### config.mk
export PLATFORM = ihp-sg13g2
export DESIGN_NAME = traffic_light_ctrl
export DESIGN_NICKNAME = d
export VERILOG_FILES = /design/src/rtl/tlc_pkg.sv /design/src/rtl/tlc_timer.sv /design/src/rtl/traffic_light_ctrl.sv
export SDC_FILE = /design/constraint.sdc
export NUM_CORES = 1
export LEC_CHECK = 0
export ABC_AREA = 1
export BUFFER_PORTS_ARGS = -buffer_cell sg13g2_buf_2
export CAP_MARGIN = 40
export CORE_UTILIZATION = 55
export CTS_CLUSTER_SIZE = 8
export DETAILED_ROUTE_END_ITERATION = 7
export PLACE_DENSITY = 0.84
export SLEW_MARGIN = 20
export SYNTH_ARGS = -nofsm -noshare
export SYNTH_HDL_FRONTEND = slang
export SYNTH_HIERARCHICAL = 1
export SYNTH_SLANG_ARGS = --single-unit
export TNS_END_PERCENT = 10
### constraint.sdc
create_clock -name clk -period 4.5 [get_ports clk]
set_input_delay 0.45 -clock clk [delete_from_list [all_inputs] [get_ports clk]]
set_output_delay 0.45 -clock clk [all_outputs]
set_load 0.01 [all_outputs]
### src/rtl/tlc_pkg.sv
// tlc_pkg: shared state encoding, lamp codes and default durations for the traffic light controller.
package tlc_pkg;
  typedef enum logic [2:0] {
    NS_GREEN  = 3'd0,
    NS_YELLOW = 3'd1,
    ALLRED_A  = 3'd2,
    EW_GREEN  = 3'd3,
    EW_YELLOW = 3'd4,
    ALLRED_B  = 3'd5,
    FLASH     = 3'd6
  } state_t;
  localparam logic [2:0] RED    = 3'b100;
  localparam logic [2:0] YELLOW = 3'b010;
  localparam logic [2:0] GREEN  = 3'b001;
  localparam logic [2:0] DARK   = 3'b000;
  localparam int GREEN_T_DEF  = 20;
  localparam int YELLOW_T_DEF = 3;
  localparam int ALLRED_T_DEF = 2;
  localparam int WALK_T_DEF   = 10;
endpackage

### src/rtl/tlc_timer.sv
// tlc_timer: tick-enabled 8-bit phase counter; o_done fires on the tick that completes i_dur ticks.
module tlc_timer (
  input  logic       clk,
  input  logic       rst,
  input  logic       i_tick,
  input  logic       i_clr,
  input  logic [7:0] i_dur,
  output logic [7:0] o_count,
  output logic       o_done
);
  logic [7:0] r_count;
  always_ff @(posedge clk or negedge rst)
    if (!rst) r_count <= '0;
    else if (i_clr) r_count <= '0;
    else if (i_tick) r_count <= r_count + 8'd1;
  assign o_count = r_count;
  assign o_done  = i_tick && (r_count == i_dur - 8'd1);
endmodule

### src/rtl/traffic_light_ctrl.sv
// traffic_light_ctrl: two-way intersection sequencer with pedestrian walk phases.
// Night flashing mode is built only when TLC_NIGHT_FLASH_EN is defined.
module traffic_light_ctrl
  import tlc_pkg::*;
#(
  parameter int GREEN_T  = GREEN_T_DEF,
  parameter int YELLOW_T = YELLOW_T_DEF,
  parameter int ALLRED_T = ALLRED_T_DEF,
  parameter int WALK_T   = WALK_T_DEF
) (
  input  logic       clk,
  input  logic       rst,
  input  logic       tick,
  input  logic       ped_req_ns,
  input  logic       ped_req_ew,
  input  logic       night,
  output logic [2:0] lamp_ns,
  output logic [2:0] lamp_ew,
  output logic       walk_ns,
  output logic       walk_ew,
  output logic [2:0] phase
);
  state_t     r_state, w_next;
  logic [7:0] w_count, w_dur;
  logic       w_done, w_night, w_chg, w_enter_ns, w_enter_ew;
  logic       r_pend_ns, r_pend_ew, r_walk_en_ns, r_walk_en_ew, r_flash;
  logic [2:0] w_lamp_ns, w_lamp_ew, r_lamp_ns, r_lamp_ew, r_phase;
  logic       w_walk_ns, w_walk_ew, r_walk_ns, r_walk_ew;
`ifdef TLC_NIGHT_FLASH_EN
  assign w_night = night;
`else
  assign w_night = night & 1'b0;
`endif
  always_comb
    w_dur = (r_state == NS_GREEN  || r_state == EW_GREEN)  ? 8'(GREEN_T)  :
            (r_state == NS_YELLOW || r_state == EW_YELLOW) ? 8'(YELLOW_T) :
            8'(ALLRED_T);
  tlc_timer u_timer (
    .clk     (clk),
    .rst     (rst),
    .i_tick  (tick),
    .i_clr   (w_chg),
    .i_dur   (w_dur),
    .o_count (w_count),
    .o_done  (w_done)
  );
  // Night cuts a green short but always runs yellow and all-red before flashing.
  always_comb begin
    w_next = r_state;
    case (r_state)
      NS_GREEN:  w_next = (w_done || (w_night && tick)) ? NS_YELLOW : r_state;
      NS_YELLOW: w_next = w_done ? ALLRED_A : r_state;
      ALLRED_A:  w_next = w_done ? (w_night ? FLASH : EW_GREEN) : r_state;
      EW_GREEN:  w_next = (w_done || (w_night && tick)) ? EW_YELLOW : r_state;
      EW_YELLOW: w_next = w_done ? ALLRED_B : r_state;
      ALLRED_B:  w_next = w_done ? (w_night ? FLASH : NS_GREEN) : r_state;
      FLASH:     w_next = w_night ? FLASH : ALLRED_B;
      default:   w_next = ALLRED_B;
    endcase
  end
  assign w_chg      = (w_next != r_state);
  assign w_enter_ns = w_chg && (w_next == NS_GREEN);
  assign w_enter_ew = w_chg && (w_next == EW_GREEN);
  always_ff @(posedge clk or negedge rst)
    if (!rst) begin
      r_state      <= ALLRED_B;
      r_pend_ns    <= 1'b0;
      r_pend_ew    <= 1'b0;
      r_walk_en_ns <= 1'b0;
      r_walk_en_ew <= 1'b0;
      r_flash      <= 1'b1;
    end else begin
      r_state      <= w_next;
      r_pend_ns    <= (r_state == FLASH || w_enter_ns) ? 1'b0 : (r_pend_ns | ped_req_ns);
      r_pend_ew    <= (r_state == FLASH || w_enter_ew) ? 1'b0 : (r_pend_ew | ped_req_ew);
      r_walk_en_ns <= w_enter_ns ? (r_pend_ns | ped_req_ns) : r_walk_en_ns;
      r_walk_en_ew <= w_enter_ew ? (r_pend_ew | ped_req_ew) : r_walk_en_ew;
      r_flash      <= (r_state != FLASH) ? 1'b1 : (r_flash ^ tick);
    end
  always_comb begin
    w_lamp_ns = RED;
    w_lamp_ew = RED;
    case (r_state)
      NS_GREEN:  w_lamp_ns = GREEN;
      NS_YELLOW: w_lamp_ns = YELLOW;
      EW_GREEN:  w_lamp_ew = GREEN;
      EW_YELLOW: w_lamp_ew = YELLOW;
      FLASH: begin
        w_lamp_ns = r_flash ? YELLOW : DARK;
        w_lamp_ew = r_flash ? YELLOW : DARK;
      end
      default: ;
    endcase
  end
  assign w_walk_ns = (r_state == NS_GREEN) && r_walk_en_ns && (w_count < 8'(WALK_T));
  assign w_walk_ew = (r_state == EW_GREEN) && r_walk_en_ew && (w_count < 8'(WALK_T));
  always_ff @(posedge clk or negedge rst)
    if (!rst) begin
      r_lamp_ns <= RED;
      r_lamp_ew <= RED;
      r_walk_ns <= 1'b0;
      r_walk_ew <= 1'b0;
      r_phase   <= ALLRED_B;
    end else begin
      r_lamp_ns <= w_lamp_ns;
      r_lamp_ew <= w_lamp_ew;
      r_walk_ns <= w_walk_ns;
      r_walk_ew <= w_walk_ew;
      r_phase   <= r_state;
    end
  assign lamp_ns = r_lamp_ns;
  assign lamp_ew = r_lamp_ew;
  assign walk_ns = r_walk_ns;
  assign walk_ew = r_walk_ew;
  assign phase   = r_phase;
endmodule
### After elaboration in Yosys (flattened, before gate mapping)

Index checks and enable logic that the tools add are counted.
Widths: inputs -> output; s select.

| storage, ports and cells | value |
|---|---|
| flip-flop bits (word level) | 27 |
| input bits | 6 |
| output and inout port bits | 11 |

| cells by class | value |
|---|---|
| $add $sub $neg | 2 |
| $lt $le $gt $ge | 1 |
| equality and inequality tests | 10 |
| muxes and demuxes | 17 |
| bitwise gates (word level) | 3 |
| reductions and logical operators | 14 |

Operators with widths:

| operator | number |
|---|---|
| $mux 3 | 6 |
| $pmux 3 s3 | 2 |
| $pmux 3 s6 | 1 |
| $mux 8 | 2 |
| $eq 3x2->1 const B | 3 |
| $eq 3x3->1 const B | 3 |
| $add 8x1->8 const B | 1 |
| $eq 8x8->1 | 1 |
| $lt 8x4->1 const B | 1 |
| $logic_and 1x1->1 | 7 |
| $logic_not 3->1 | 2 |
| $sub 5x1->6 const B | 1 |
| $mux 5 | 1 |
| $logic_or 1x1->1 | 4 |
| $mux 1 | 4 |
| $eq 3x1->1 const B | 1 |
| $ne 3x3->1 | 1 |
| $ne 3x3->1 const B | 1 |
| $mux 2 | 1 |
| $or 1x1->1 | 2 |
| $reduce_bool 2->1 | 1 |
| $xor 1x1->1 | 1 |

### Longest topological paths before layout

Gate-level depths: netlist of the first run.

| depth | value |
|---|---|
| depth after elaboration | 13 |
| gate-level depth with buffers | 19 |

### Cells and area by module

Netlist of the first run, hierarchy kept.

By module, submodules not included:

| module | times used | cells each | area each (µm²) | sequential area each (µm²) |
|---|---|---|---|---|
| traffic_light_ctrl | 1 | 78 | 1420.6 | 930.8 |
| tlc_timer | 1 | 85 | 1041.5 | 391.9 |

### Least setup slack after synthesis of the first run

OpenSTA, ideal clock, no wires.

| path | value |
|---|---|
| path type | register -> register |
| start | register r_state[1] |
| end | register r_state[1] |
| setup time | 123 ps |
| arrival time | 1528 ps |
| required time | 4377 ps |
| slack | 2849 ps |
| cell stages (with the launch flop) | 19 |
| buffers on the path | 0 |
| clock period less this slack | 1651 ps |
| path through | dfrbpq_1 inv_4 nand2_1 nor2_1 nor2_1 inv_1 inv_1 nand3_1 nor2b_2 nand2_1 nand2_1 nand2_1 nand2_1 nand3_1 nor2_1 inv_1 nor3_1 inv_1 a21oi_1 |

| on the way | value |
|---|---|
| elaborated cells between the ends (all ways) | 20 |
| classes of those cells | add/sub: 1; eq/ne: 6; mux: 9; reduce/logical: 4 |

RTL lines:

| element | line | source |
|---|---|---|
| start, declared | traffic_light_ctrl.sv:23 | `state_t r_state, w_next;` |
| start signal, assigned | traffic_light_ctrl.sv:73 | `r_state <= w_next;` |
| $eq 3x2->1 / $logic_not 3->1 (equally long branches) | traffic_light_ctrl.sv:35 | `w_dur = (r_state == NS_GREEN \|\| r_state == EW_GREEN) ? 8'(GREEN_T) :` |
| $logic_or 1x1->1 * | traffic_light_ctrl.sv:35 |  |
| $mux 5 * | traffic_light_ctrl.sv:35 |  |
| net w_dur[1] | traffic_light_ctrl.sv:24 | `logic [7:0] w_count, w_dur;` |
| $sub 5x1->6 * | tlc_timer.sv:17 | `assign o_done = i_tick && (r_count == i_dur - 8'd1);` |
| $eq 8x8->1 * | tlc_timer.sv:17 |  |
| $logic_and 1x1->1 * | tlc_timer.sv:17 |  |
| net w_done | traffic_light_ctrl.sv:25 | `logic w_done, w_night, w_chg, w_enter_ns, w_enter_ew;` |
| $mux 3 (tied with other cells) | traffic_light_ctrl.sv:51 | `NS_GREEN: w_next = (w_done \|\| (w_night && tick)) ? NS_YELLOW : r_state;` |
| $pmux 3 s6 * | traffic_light_ctrl.sv:50 | `case (r_state)` |
| net w_next[1] | traffic_light_ctrl.sv:23 |  |

The timed path passes the listed nets; every way through them passes the cells marked *.
A chain may end at the register's enable or synchronous reset.

### Worst setup path in the final report of the first run

| path | value |
|---|---|
| start | register r_state[0] |
| end | register r_state[1] |

The elaborated chain is that of the path after synthesis.

==> impl_metrics.csv, run 1 <==
group,metric,value,unit
outcome,status,"finished, final reports clean",
timing,holdWs,0.246,ns
timing,period_share,48.7,%
grt,grt_pass1_vias,1066,
worst_setup_path,cp_max_fo,8,
grt,gr-total-overflow,0,
pwr,power_switching,179,µW
timing,setup_viol,0,
cts,postCtsHoldBufs,0,
placed_design,gp_congestion,0.491,
grt,track_usage,5.22,%
synth,synth.ff_latch_count,27,
cells_and_area,drive_gt1_share,14.4,%
pwr,p_clk_share,9.9,%
pwr,swShare,26.1,%
pwr,intPower,505,µW
timing,tightest_slew,0.429,ns
timing,fmax,456,MHz
synth,netlist_area,2460,µm²
grt,grt_pass1_wl,6.13,mm
cts,clk_latency,0.20,ns
timing,tns,0,ns
grt,antenna_found_initial,0,
synth,seq_area_frac_synth,53.7,%
drt,first_pass_iters,4,
cts,cts_inserted_buffers,5,
floorplanning,rows,17,
floorplanning,fp.dieH,102,µm
timing,rsz0062_at_grt,"false",
floorplanning,fp.dieArea,10400,µm²
placed_design,place_hpwl,2.89,mm
cts,cts_setup_buffers,0,
timing,skew,0.00751,ns
flow_run,max-cap-violations,0,
cts,cts_tree,"done",
timing,drv_fanout,0,
synth,yosys_warnings,4,
pwr,pwr-share-comb,26.6,%
synth,synthCells,163,
timing,finalHoldViolations,0,
worst_setup_path,cp-end-kind,"flip-flop",
floorplanning,n_tap_cell,0,
drt,dr_wl_metal4,81,µm
pwr,powerDensity,253,nW/µm²
drt,wire_per_inst,18.3,µm
cells_and_area,layout.nets,201,
grt,grt_max_degree,9,
worst_setup_path,cp.required,4.58,ns
floorplanning,start_util,57.8,%
worst_setup_path,critical_path_class,"flip-flop to flip-flop",
cts,path_clk_slew,0.07,ns
pwr,vdd_drop_max,1630,µV
drt,post-route-drc-count,0,
timing,slew-limit-headroom,82.9,%
cts,cts_root_buf,"buf_2",
floorplanning,io_pins,17,
cts,clock-sinks,27,
pwr,p_total,684,µW
pwr,p_leak,111,nW
drt,detail_route.iter0.violations,28,
cells_and_area,area_delta_synth_final,9.87,%
pwr,p_seq_share,63.5,%
synth,ys_types,24,
cells_and_area,fin_cells,194,
floorplanning,coreArea,4260,µm²
drt,routed-wl-metal3,1.40,mm
cells_and_area,n_antenna_cell,0,
cts,htree_levels,2,
timing,fin_crit,2.19,ns
cells_and_area,nFillCells,217,
drt,vias,1069,
drt,routedLengthmetal2,2.07,mm
worst_setup_path,start_kind,"flip-flop",
timing,fin_ws,2.31,ns
placed_design,post-place-ws,2.36,ns
drt,drtAntennaViolNets,0,
drt,drt-vias-per-instance,5.51,
placed_design,port_buffers,15,
floorplanning,die_x,102,µm
synth,syn_avg_cell_area,15.1,µm²
placed_design,dp.cells,188,
timing,slew_violations,0,
synth,ys.flop_type,"dfrbpq_1",
min_path,hold_path.class,"flip-flop to flip-flop",
cts,clock_path_buffers,2,
cts,post_cts_resized,0,
drt,wl,3.55,mm
worst_setup_path,critical_path_arrival,2.27,ns
==> per-stage QoR <==
stage          instance area (µm²)  util, %
3_3_place_gp                  2650     62.4
4_1_cts                       2710     63.6
5_1_grt                       2710     63.6
3_5_place_dp                  2650     62.4
2_1_floorplan                 2510        -
6_report                      2710     63.6
==> layout by cell type, fill, tap and decap left out, drive strengths merged <==
master,n
nand2,34
dfrbpq,27
nor2,27
inv,25
buf,25
nand3,11
nor3,10
tielo,7
xnor2,6
o21ai,5
nand2b,4
a21oi,3
and2,2
nand4,2
nor2b,2
a22oi,1
or2,1
a21o,1
xor2,1
==> cells by family (layout without fill, tap and decap cells) <==
logic type	after synthesis	in the layout	share of synthesized area, %
flip-flops	27	27	53.7
AND/OR/NAND/NOR	93	93	31.0
other	1	7	0.295
AO/OA/AOI/OAI	10	10	3.90
buffers and inverters	25	50	7.00
XOR/XNOR	7	7	4.13
==> flip-flops by register name (all words and copies together), names as in the netlist <==
register         count
walk_ew              1
phase                3
r_walk_en_ew         1
u_timer/o_count      8
r_pend_ew            1
r_walk_en_ns         1
lamp_ew              3
lamp_ns              3
r_flash              1
walk_ns              1
r_state              3
r_pend_ns            1
==> worst max-delay path, stage by stage (launching register included) <==
cell	delay (ns)
dfrbpq_1	0.21
buf_1	0.16
nor2_1	0.12
nor2_1	0.18
inv_1	0.13
inv_1	0.09
nand3_1	0.15
nor2b_2	0.12
nand2_1	0.13
nand2_1	0.06
nand2_1	0.05
nand2_1	0.05
nand3_1	0.08
nor2_1	0.12
inv_1	0.10
nor3_1	0.18
inv_1	0.09
a21oi_1	0.08
==> worst paths after layout <==
| check | start | to | slack, ns | cells past startpoint |
|---|---|---|---|---|
| min in group asynchronous | rst | r_pend_ns$_DFF_PN0_ | 0.47 | 1 |
| worst max register to register | r_state[0]$_DFF_PN1_ | r_state[1]$_DFF_PN0_ | 2.31 | 17 |
| max in group asynchronous | rst | lamp_ew[1]$_DFF_PN0_ | 3.53 | 3 |
| worst max-delay path | r_state[0]$_DFF_PN1_ | r_state[1]$_DFF_PN0_ | 2.31 | 17 |
| worst min-delay path | r_state[0]$_DFF_PN1_ | phase[0]$_DFF_PN1_ | 0.25 | 0 |
| worst min register to register | r_state[0]$_DFF_PN1_ | phase[0]$_DFF_PN1_ | 0.25 | 0 |
==> routing by layer <==
layer   share of wire, %  track usage [%]  vias up
Metal5                 0                0        -
Metal4               2.3                0        0
Metal3                39             7.23       25
Metal2                58             14.7      454
Metal1                 -                -      590
==> Yosys cell counts, types with 2 or more instances <==
cell	instances	area (µm²)
a21oi_1	3	27.2
nor2b_2	2	25.4
inv_1	22	120
o21ai_1	5	45.4
nand2_1	32	232
nand2_2	2	21.8
and2_1	2	18.1
nand2b_1	4	36.3
nand3_1	11	99.8
nor2_1	26	189
dfrbpq_1	27	1320
nor3_1	9	81.6
xnor2_1	6	87.1
nand4_1	2	21.8
==> power groups by stage <==
| stage | combinational [mW] | clock (mW) | sequential [mW] |
|---|---|---|---|
| 3_5_place_dp | 0.181 | 0 | 0.441 |
| 6_report | 0.182 | 0.0677 | 0.434 |
| 3_3_place_gp | 0.170 | 0 | 0.439 |
| 4_1_cts | 0.182 | 0.0693 | 0.434 |
| 2_1_floorplan | 0.136 | 0 | 0.437 |
| 5_1_grt | 0.202 | 0.0774 | 0.439 |
==> cell type report <==
class / instances / area [µm²] / share of cell area (%)
flip-flops and latches: 27 / 1320 / 48.9
repair buffers: 20 / 172 / 6.37
multi-input cells: 110 / 960 / 35.5
clock inverters: 1 / 5.44 / 0.201
inverters: 24 / 149 / 5.50
tie cells: 7 / 50.8 / 1.88
clock buffers: 5 / 45.4 / 1.68
Note: power is estimated with default switching activity, not from simulation.
==> inputs of run 2 (changes only) <==
--- a/config.mk
+++ b/config.mk
@@ -5,7 +5,7 @@
 export SDC_FILE = /design/constraint.sdc
 export NUM_CORES = 1
 export LEC_CHECK = 0
-export ABC_AREA = 1
+export ABC_AREA = 0
 export BUFFER_PORTS_ARGS = -buffer_cell sg13g2_buf_2
 export CAP_MARGIN = 40
 export CORE_UTILIZATION = 55
==> constraint.sdc (replaced) <==
create_clock -name clk -period 2.22 [get_ports clk]
set_input_delay 0.222 -clock clk [delete_from_list [all_inputs] [get_ports clk]]
set_output_delay 0.222 -clock clk [all_outputs]
set_load 0.01 [all_outputs]
==> impl_metrics.csv, run 2 <==
group,metric,value,unit
placed_design,dp.cells,165,
timing,fmax,492,MHz
placed_design,gp_congestion,0.496,
drt,post-route-drc-count,0,
pwr,power_switching,299,µW
placed_design,post-place-ws,0.218,ns
cells_and_area,seqCellArea,1320,µm²
cells_and_area,drive_gt1_share,16.4,%
synth,ys_top_cells_by_count,"dfrbpq_1 (27), nor2_1 (18), inv_1 (10), nand2_1 (10), o21ai_1 (9)",
flow_run,max-cap-violations,0,
cells_and_area,largest_reg_flops,8,
floorplanning,rows,17,
cts,post_cts_resized,0,
drt,detail_route.iter0.violations,63,
grt,grt_pass1_wl,5.89,mm
grt,grt_max_degree,9,
floorplanning,die_x,101,µm
drt,top_layer,"Metal5",
pwr,p_seq_share,69.2,%
cts,clock-sinks,27,
cts,cts_inserted_buffers,5,
pwr,p_clk_share,10.8,%
synth,synth_most_common_cell,"dfrbpq_1",
grt,gr-total-overflow,0,
timing,slew_violations,0,
synth,netlist_area,2430,µm²
grt,grt_pass1_vias,953,
timing,skew,0.0128,ns
pwr,vdd_drop_max,5460,µV
grt,antenna_found_initial,0,
synth,synthTopCellsByArea,"dfrbpq_1 (54%), nor2_1 (5.4%), xor2_1 (4.8%)",
floorplanning,coreArea,4230,µm²
pwr,p_leak,110,nW
synth,yosys.area.top_type,"dfrbpq_1",
worst_setup_path,critical_path_class,"flip-flop to flip-flop",
placed_design,port_buffers,15,
floorplanning,fp.dieArea,10300,µm²
cells_and_area,nFillCells,207,
worst_setup_path,cp.required,2.31,ns
timing,rsz0062_at_grt,"false",
cells_and_area,mostFrequentLayoutCells,"dfrbpq_1 (27), buf_2 (20), nor2_1 (18)",
drt,routedLengthmetal2,1.88,mm
timing,fin_crit,2.03,ns
outcome,status,"finished, final reports clean",
synth,synth_top_area_share,54.4,%
cells_and_area,n_antenna_cell,0,
cells_and_area,final_common_cell,"dfrbpq_1",
cts,postCtsHoldBufs,0,
grt,track_usage,5.20,%
cts,path_clk_slew,0.07,ns
timing,setup_viol,0,
cells_and_area,fin_util,63.8,%
placed_design,place_area,2640,µm²
pwr,powerDensity,474,nW/µm²
cells_and_area,fin_cells,171,
cells_and_area,multiInputGateArea,1010,µm²
min_path,hold_path.class,"input pin to flip-flop",
drt,dr_wl_metal4,181,µm
pwr,swShare,23.4,%
timing,tns,0,ns
synth,ys_types,30,
pwr,p_total,1.28,mW
timing,period_share,91.6,%
placed_design,place_hpwl,2.70,mm
cts,htree_levels,2,
drt,drt-vias-per-instance,5.67,
floorplanning,start_util,57.5,%
drt,wire_per_inst,20.2,µm
worst_setup_path,start_kind,"flip-flop",
timing,fin_ws,0.186,ns
timing,holdWs,0.200,ns
cts,clk_latency,0.20,ns
drt,drtAntennaViolNets,0,
worst_setup_path,critical_path_arrival,2.12,ns
cts,cts_tree,"done",
cts,clock_path_buffers,2,
synth,synthCells,137,
cts,cts_setup_buffers,0,
floorplanning,fp.dieH,101,µm
synth,syn_avg_cell_area,17.7,µm²
synth,seq_area_frac_synth,54.4,%
timing,tightest_slew,0.226,ns
drt,first_pass_iters,4,
worst_setup_path,cp_max_fo,8,
drt,routed-wl-metal3,1.36,mm
drt,vias,970,
synth,ys.flop_type,"dfrbpq_1",
floorplanning,io_pins,17,
synth,synth.ff_latch_count,27,
timing,drv_fanout,0,
timing,finalHoldViolations,0,
cts,cts_root_buf,"buf_2",
worst_setup_path,cp-end-kind,"flip-flop",
cells_and_area,area_delta_synth_final,10.9,%
drt,wl,3.45,mm
pwr,pwr-share-comb,20.0,%
timing,slew-limit-headroom,91.0,%
cells_and_area,finalInstanceArea,2690,µm²
synth,yosys_warnings,4,
cells_and_area,layout.nets,178,
floorplanning,n_tap_cell,0,
pwr,intPower,978,µW
[run 2: worst max-delay path: stages (launching register included)]
cell and delay, ns:
dfrbpq_1 0.28, nor2b_2 0.17, and2_2 0.14, nor2_1 0.10
nor4_2 0.24, and2_1 0.17, mux2_1 0.11, nor3_1 0.06
nor4_2 0.23, nand2b_2 0.16, nor3_2 0.10, mux2_1 0.17
[run 2: logic make-up (layout without fill, tap and decap cells)]
group,after synthesis,after routing,share of synthesized area [%]
xor+xnor,15,15,8.96
mux,2,2,1.49
compound gates,17,17,6.57
simple gates,63,63,24.7
flops,27,27,54.4
buf+inv,12,38,3.51
other cells,1,9,0.299
[run 2: path summary, 6_finish.rpt]
path                                      start                  endpoint  slack, ns  cells past startpoint
setup / recovery           r_state[2]$_DFF_PN1_  r_walk_en_ns$_DFFE_PN0P_       0.19                     11
hold / removal                       ped_req_ns       r_pend_ns$_DFF_PN0_       0.20                      3
setup reg to reg           r_state[2]$_DFF_PN1_  r_walk_en_ns$_DFFE_PN0P_       0.19                     11
hold reg to reg            r_state[1]$_DFF_PN0_        phase[1]$_DFF_PN0_       0.31                      0
max in group asynchronous                   rst      lamp_ew[0]$_DFF_PN0_       1.53                      3
min in group asynchronous                   rst      r_state[0]$_DFF_PN1_       0.24                      1
[run 2: power by group through the flow]
stage	sequential [mW]	combinational [mW]	clock, mW
floorplan	0.881	0.186	0
global placement	0.889	0.244	0
detailed placement	0.897	0.256	0
CTS	0.883	0.258	0.143
global route	0.892	0.291	0.166
finish	0.884	0.256	0.138
[run 2: layer usage]
layer / up-vias / track usage, %
Metal3: 34 / 7.02
Metal4: 3 / 0
Metal1: 532 / -
Metal5: - / 0
Metal2: 401 / 14.9
[run 2: layout make-up]
cell class                 count  share of cell area (%)
timing repair buffer          21                    6.67
multi-input combinational     97                    37.6
tie                            9                    2.42
inverter                      11                    2.29
clock buffer                   5                    1.68
clock inverter                 1                   0.202
sequential                    27                    49.1
==> inputs of run 3 (changes only) <==
--- a/config.mk
+++ b/config.mk
@@ -6,12 +6,13 @@
 export NUM_CORES = 1
 export LEC_CHECK = 0
 export ABC_AREA = 0
+export ABC_CLOCK_PERIOD_IN_PS = 2220
 export BUFFER_PORTS_ARGS = -buffer_cell sg13g2_buf_2
 export CAP_MARGIN = 40
-export CORE_UTILIZATION = 55
+export CORE_UTILIZATION = 57
 export CTS_CLUSTER_SIZE = 8
 export DETAILED_ROUTE_END_ITERATION = 7
-export PLACE_DENSITY = 0.84
+export PLACE_DENSITY = 0.87
 export SLEW_MARGIN = 20
 export SYNTH_ARGS = -nofsm -noshare
 export SYNTH_HDL_FRONTEND = slang
==> impl_metrics.csv, run 3 (synthesized netlist as in run 2, its figures left out) <==
group,metric,value,unit
min_path,hold_path.class,"input pin to flip-flop",
worst_setup_path,cpMaxStageDelayCell,"dfrbpq_1",
pwr,powerDensity,474,nW/µm²
worst_setup_path,cp_cell_sequence,"nor2b_2 > and2_2 > or2_1 > nor4_2 > and2_1 > mux2_1 > nor3_1 > nor4_2 > nand2b_2 > nor3_2 > mux2_1",
grt,grt_pass1_wl,5.98,mm
worst_setup_path,cp_max_fo,8,
placed_design,gp_congestion,0.454,
timing,finalHoldViolations,0,
placed_design,dp.cells,166,
outcome,status,"finished, final reports clean",
timing,fin_crit,2.05,ns
worst_setup_path,r2r_cells,11,
min_path,hold_path_depth,3,
grt,grt_pass1_vias,995,
grt,antenna_found_initial,0,
cells_and_area,n_antenna_cell,0,
grt,track_usage,5.55,%
drt,vias,989,
floorplanning,io_pins,17,
worst_setup_path,cp.required,2.32,ns
drt,post-route-drc-count,0,
timing,skew,0.0124,ns
worst_setup_path,critical_path_arrival,2.15,ns
cts,path_clk_slew,0.08,ns
cts,cts_tree,"done",
placed_design,place_hpwl,2.71,mm
grt,gr-total-overflow,0,
timing,holdWs,0.198,ns
cts,postCtsHoldBufs,0,
cells_and_area,drive_gt1_share,16.3,%
placed_design,port_buffers,15,
cells_and_area,fin_cells,172,
cts,htree_levels,2,
drt,detail_route.iter0.violations,125,
grt,grt_max_degree,9,
drt,wire_per_inst,20.3,µm
floorplanning,fp.dieH,100,µm
timing,rsz0062_at_grt,"false",
timing,tightest_slew,0.226,ns
drt,wl,3.49,mm
cells_and_area,area_delta_synth_final,11.2,%
cts,cts_root_buf,"buf_2",
floorplanning,start_util,62.0,%
cts,clock-sinks,27,
drt,drtAntennaViolNets,0,
min_path,hold-path-endpoint,"r_pend_ns$_DFF_PN0_",
cts,clock_path_buffers,2,
drt,first_pass_iters,4,
worst_setup_path,cp-end-kind,"flip-flop",
worst_setup_path,crit_start,"r_state[2]$_DFF_PN1_",
drt,drt-vias-per-instance,5.75,
cts,clk_latency,0.20,ns
timing,fin_ws,0.167,ns
floorplanning,coreArea,3920,µm²
cells_and_area,mostFrequentLayoutCells,"dfrbpq_1 (27), buf_2 (20), nor2_1 (18)",
worst_setup_path,r2r_end,"r_walk_en_ns$_DFFE_PN0P_",
pwr,p_leak,88.0,nW
worst_setup_path,reg2reg_setup_slack,0.17,ns
cts,post_cts_resized,0,
pwr,vdd_drop_max,3130,µV
cts,cts_setup_buffers,0,
cts,cts_inserted_buffers,5,
cells_and_area,layout.nets,179,
timing,slew-limit-headroom,91.0,%
worst_setup_path,slowest_delay,0.26,ns
cells_and_area,largest_reg_flops,8,
floorplanning,die_x,100,µm
timing,setup_viol,0,
placed_design,post-place-ws,0.182,ns
timing,tns,0,ns
timing,slew_violations,0,
timing,drv_fanout,0,
worst_setup_path,critical_path_class,"flip-flop to flip-flop",
flow_run,max-cap-violations,0,
floorplanning,n_tap_cell,0,
timing,fmax,487,MHz
cells_and_area,final_common_cell,"dfrbpq_1",
floorplanning,rows,16,
worst_setup_path,r2r-start,"r_state[2]$_DFF_PN1_",
worst_setup_path,start_kind,"flip-flop",
floorplanning,fp.dieArea,10100,µm²
timing,period_share,92.5,%
min_path,hold_path.startpoint,"ped_req_ns",
[run 3: changes by cell type in the layout (fill, tap and decap cells not counted)]
cell,change
buf_1,+1
[run 3: layer usage]
| metal | GRT usage [%] | routed length, µm | up-vias |
|---|---|---|---|
| Metal5 | 0 | 0 | - |
| Metal4 | 0 | 63 | 0 |
| Metal3 | 8.10 | 1450 | 12 |
| Metal2 | 15.0 | 1970 | 441 |
| Metal1 | - | - | 536 |
[run 3: cell type report]
cell class | instances | area (µm²)
multi-input cells | 97 | 1010
fillers | 188 | 1220
tie cells | 9 | 65.3
clock inverters | 1 | 5.44
flip-flops and latches | 27 | 1320
inverters | 11 | 61.7
clock buffers | 5 | 45.4
repair buffers | 22 | 187
[run 3: where the power goes]
| part | total [mW] | internal [mW] | switching [mW] |
|---|---|---|---|
| registers | 0.879 | 0.806 | 0.0727 |
| logic | 0.262 | 0.125 | 0.138 |
| clock network | 0.139 | 0.0467 | 0.0925 |
[run 3: worst max path at each step]
stage	end	slack, ns	depth (start not counted)
after CTS	r_walk_en_ns$_DFFE_PN0P_	0.16	11
after detailed placement	r_walk_en_ns$_DFFE_PN0P_	0.18	11
after global routing	r_walk_en_ns$_DFFE_PN0P_	0.02	11
final	r_walk_en_ns$_DFFE_PN0P_	0.17	11
after floorplan	r_walk_en_ns$_DFFE_PN0P_	0.43	11
after global placement	r_walk_en_ns$_DFFE_PN0P_	0.28	11
[run 3: stage by stage]
step / instance area, µm² / total power [mW] / utilization, %
6_report: 2700 / 1.28 / 68.9
4_1_cts: 2700 / 1.28 / 68.9
5_1_grt: 2700 / 1.35 / 68.9
2_1_floorplan: 2490 / 1.07 / -
3_3_place_gp: 2650 / 1.14 / 67.6
3_5_place_dp: 2650 / 1.15 / 67.6
[run 3: worst max-delay path: cells and delay by family (launching register included)]
| kind | cells | cell delay, ns |
|---|---|---|
| multiplexers | 2 | 0.29 |
| flip-flops | 1 | 0.26 |
| AND/OR/NAND/NOR | 9 | 1.38 |
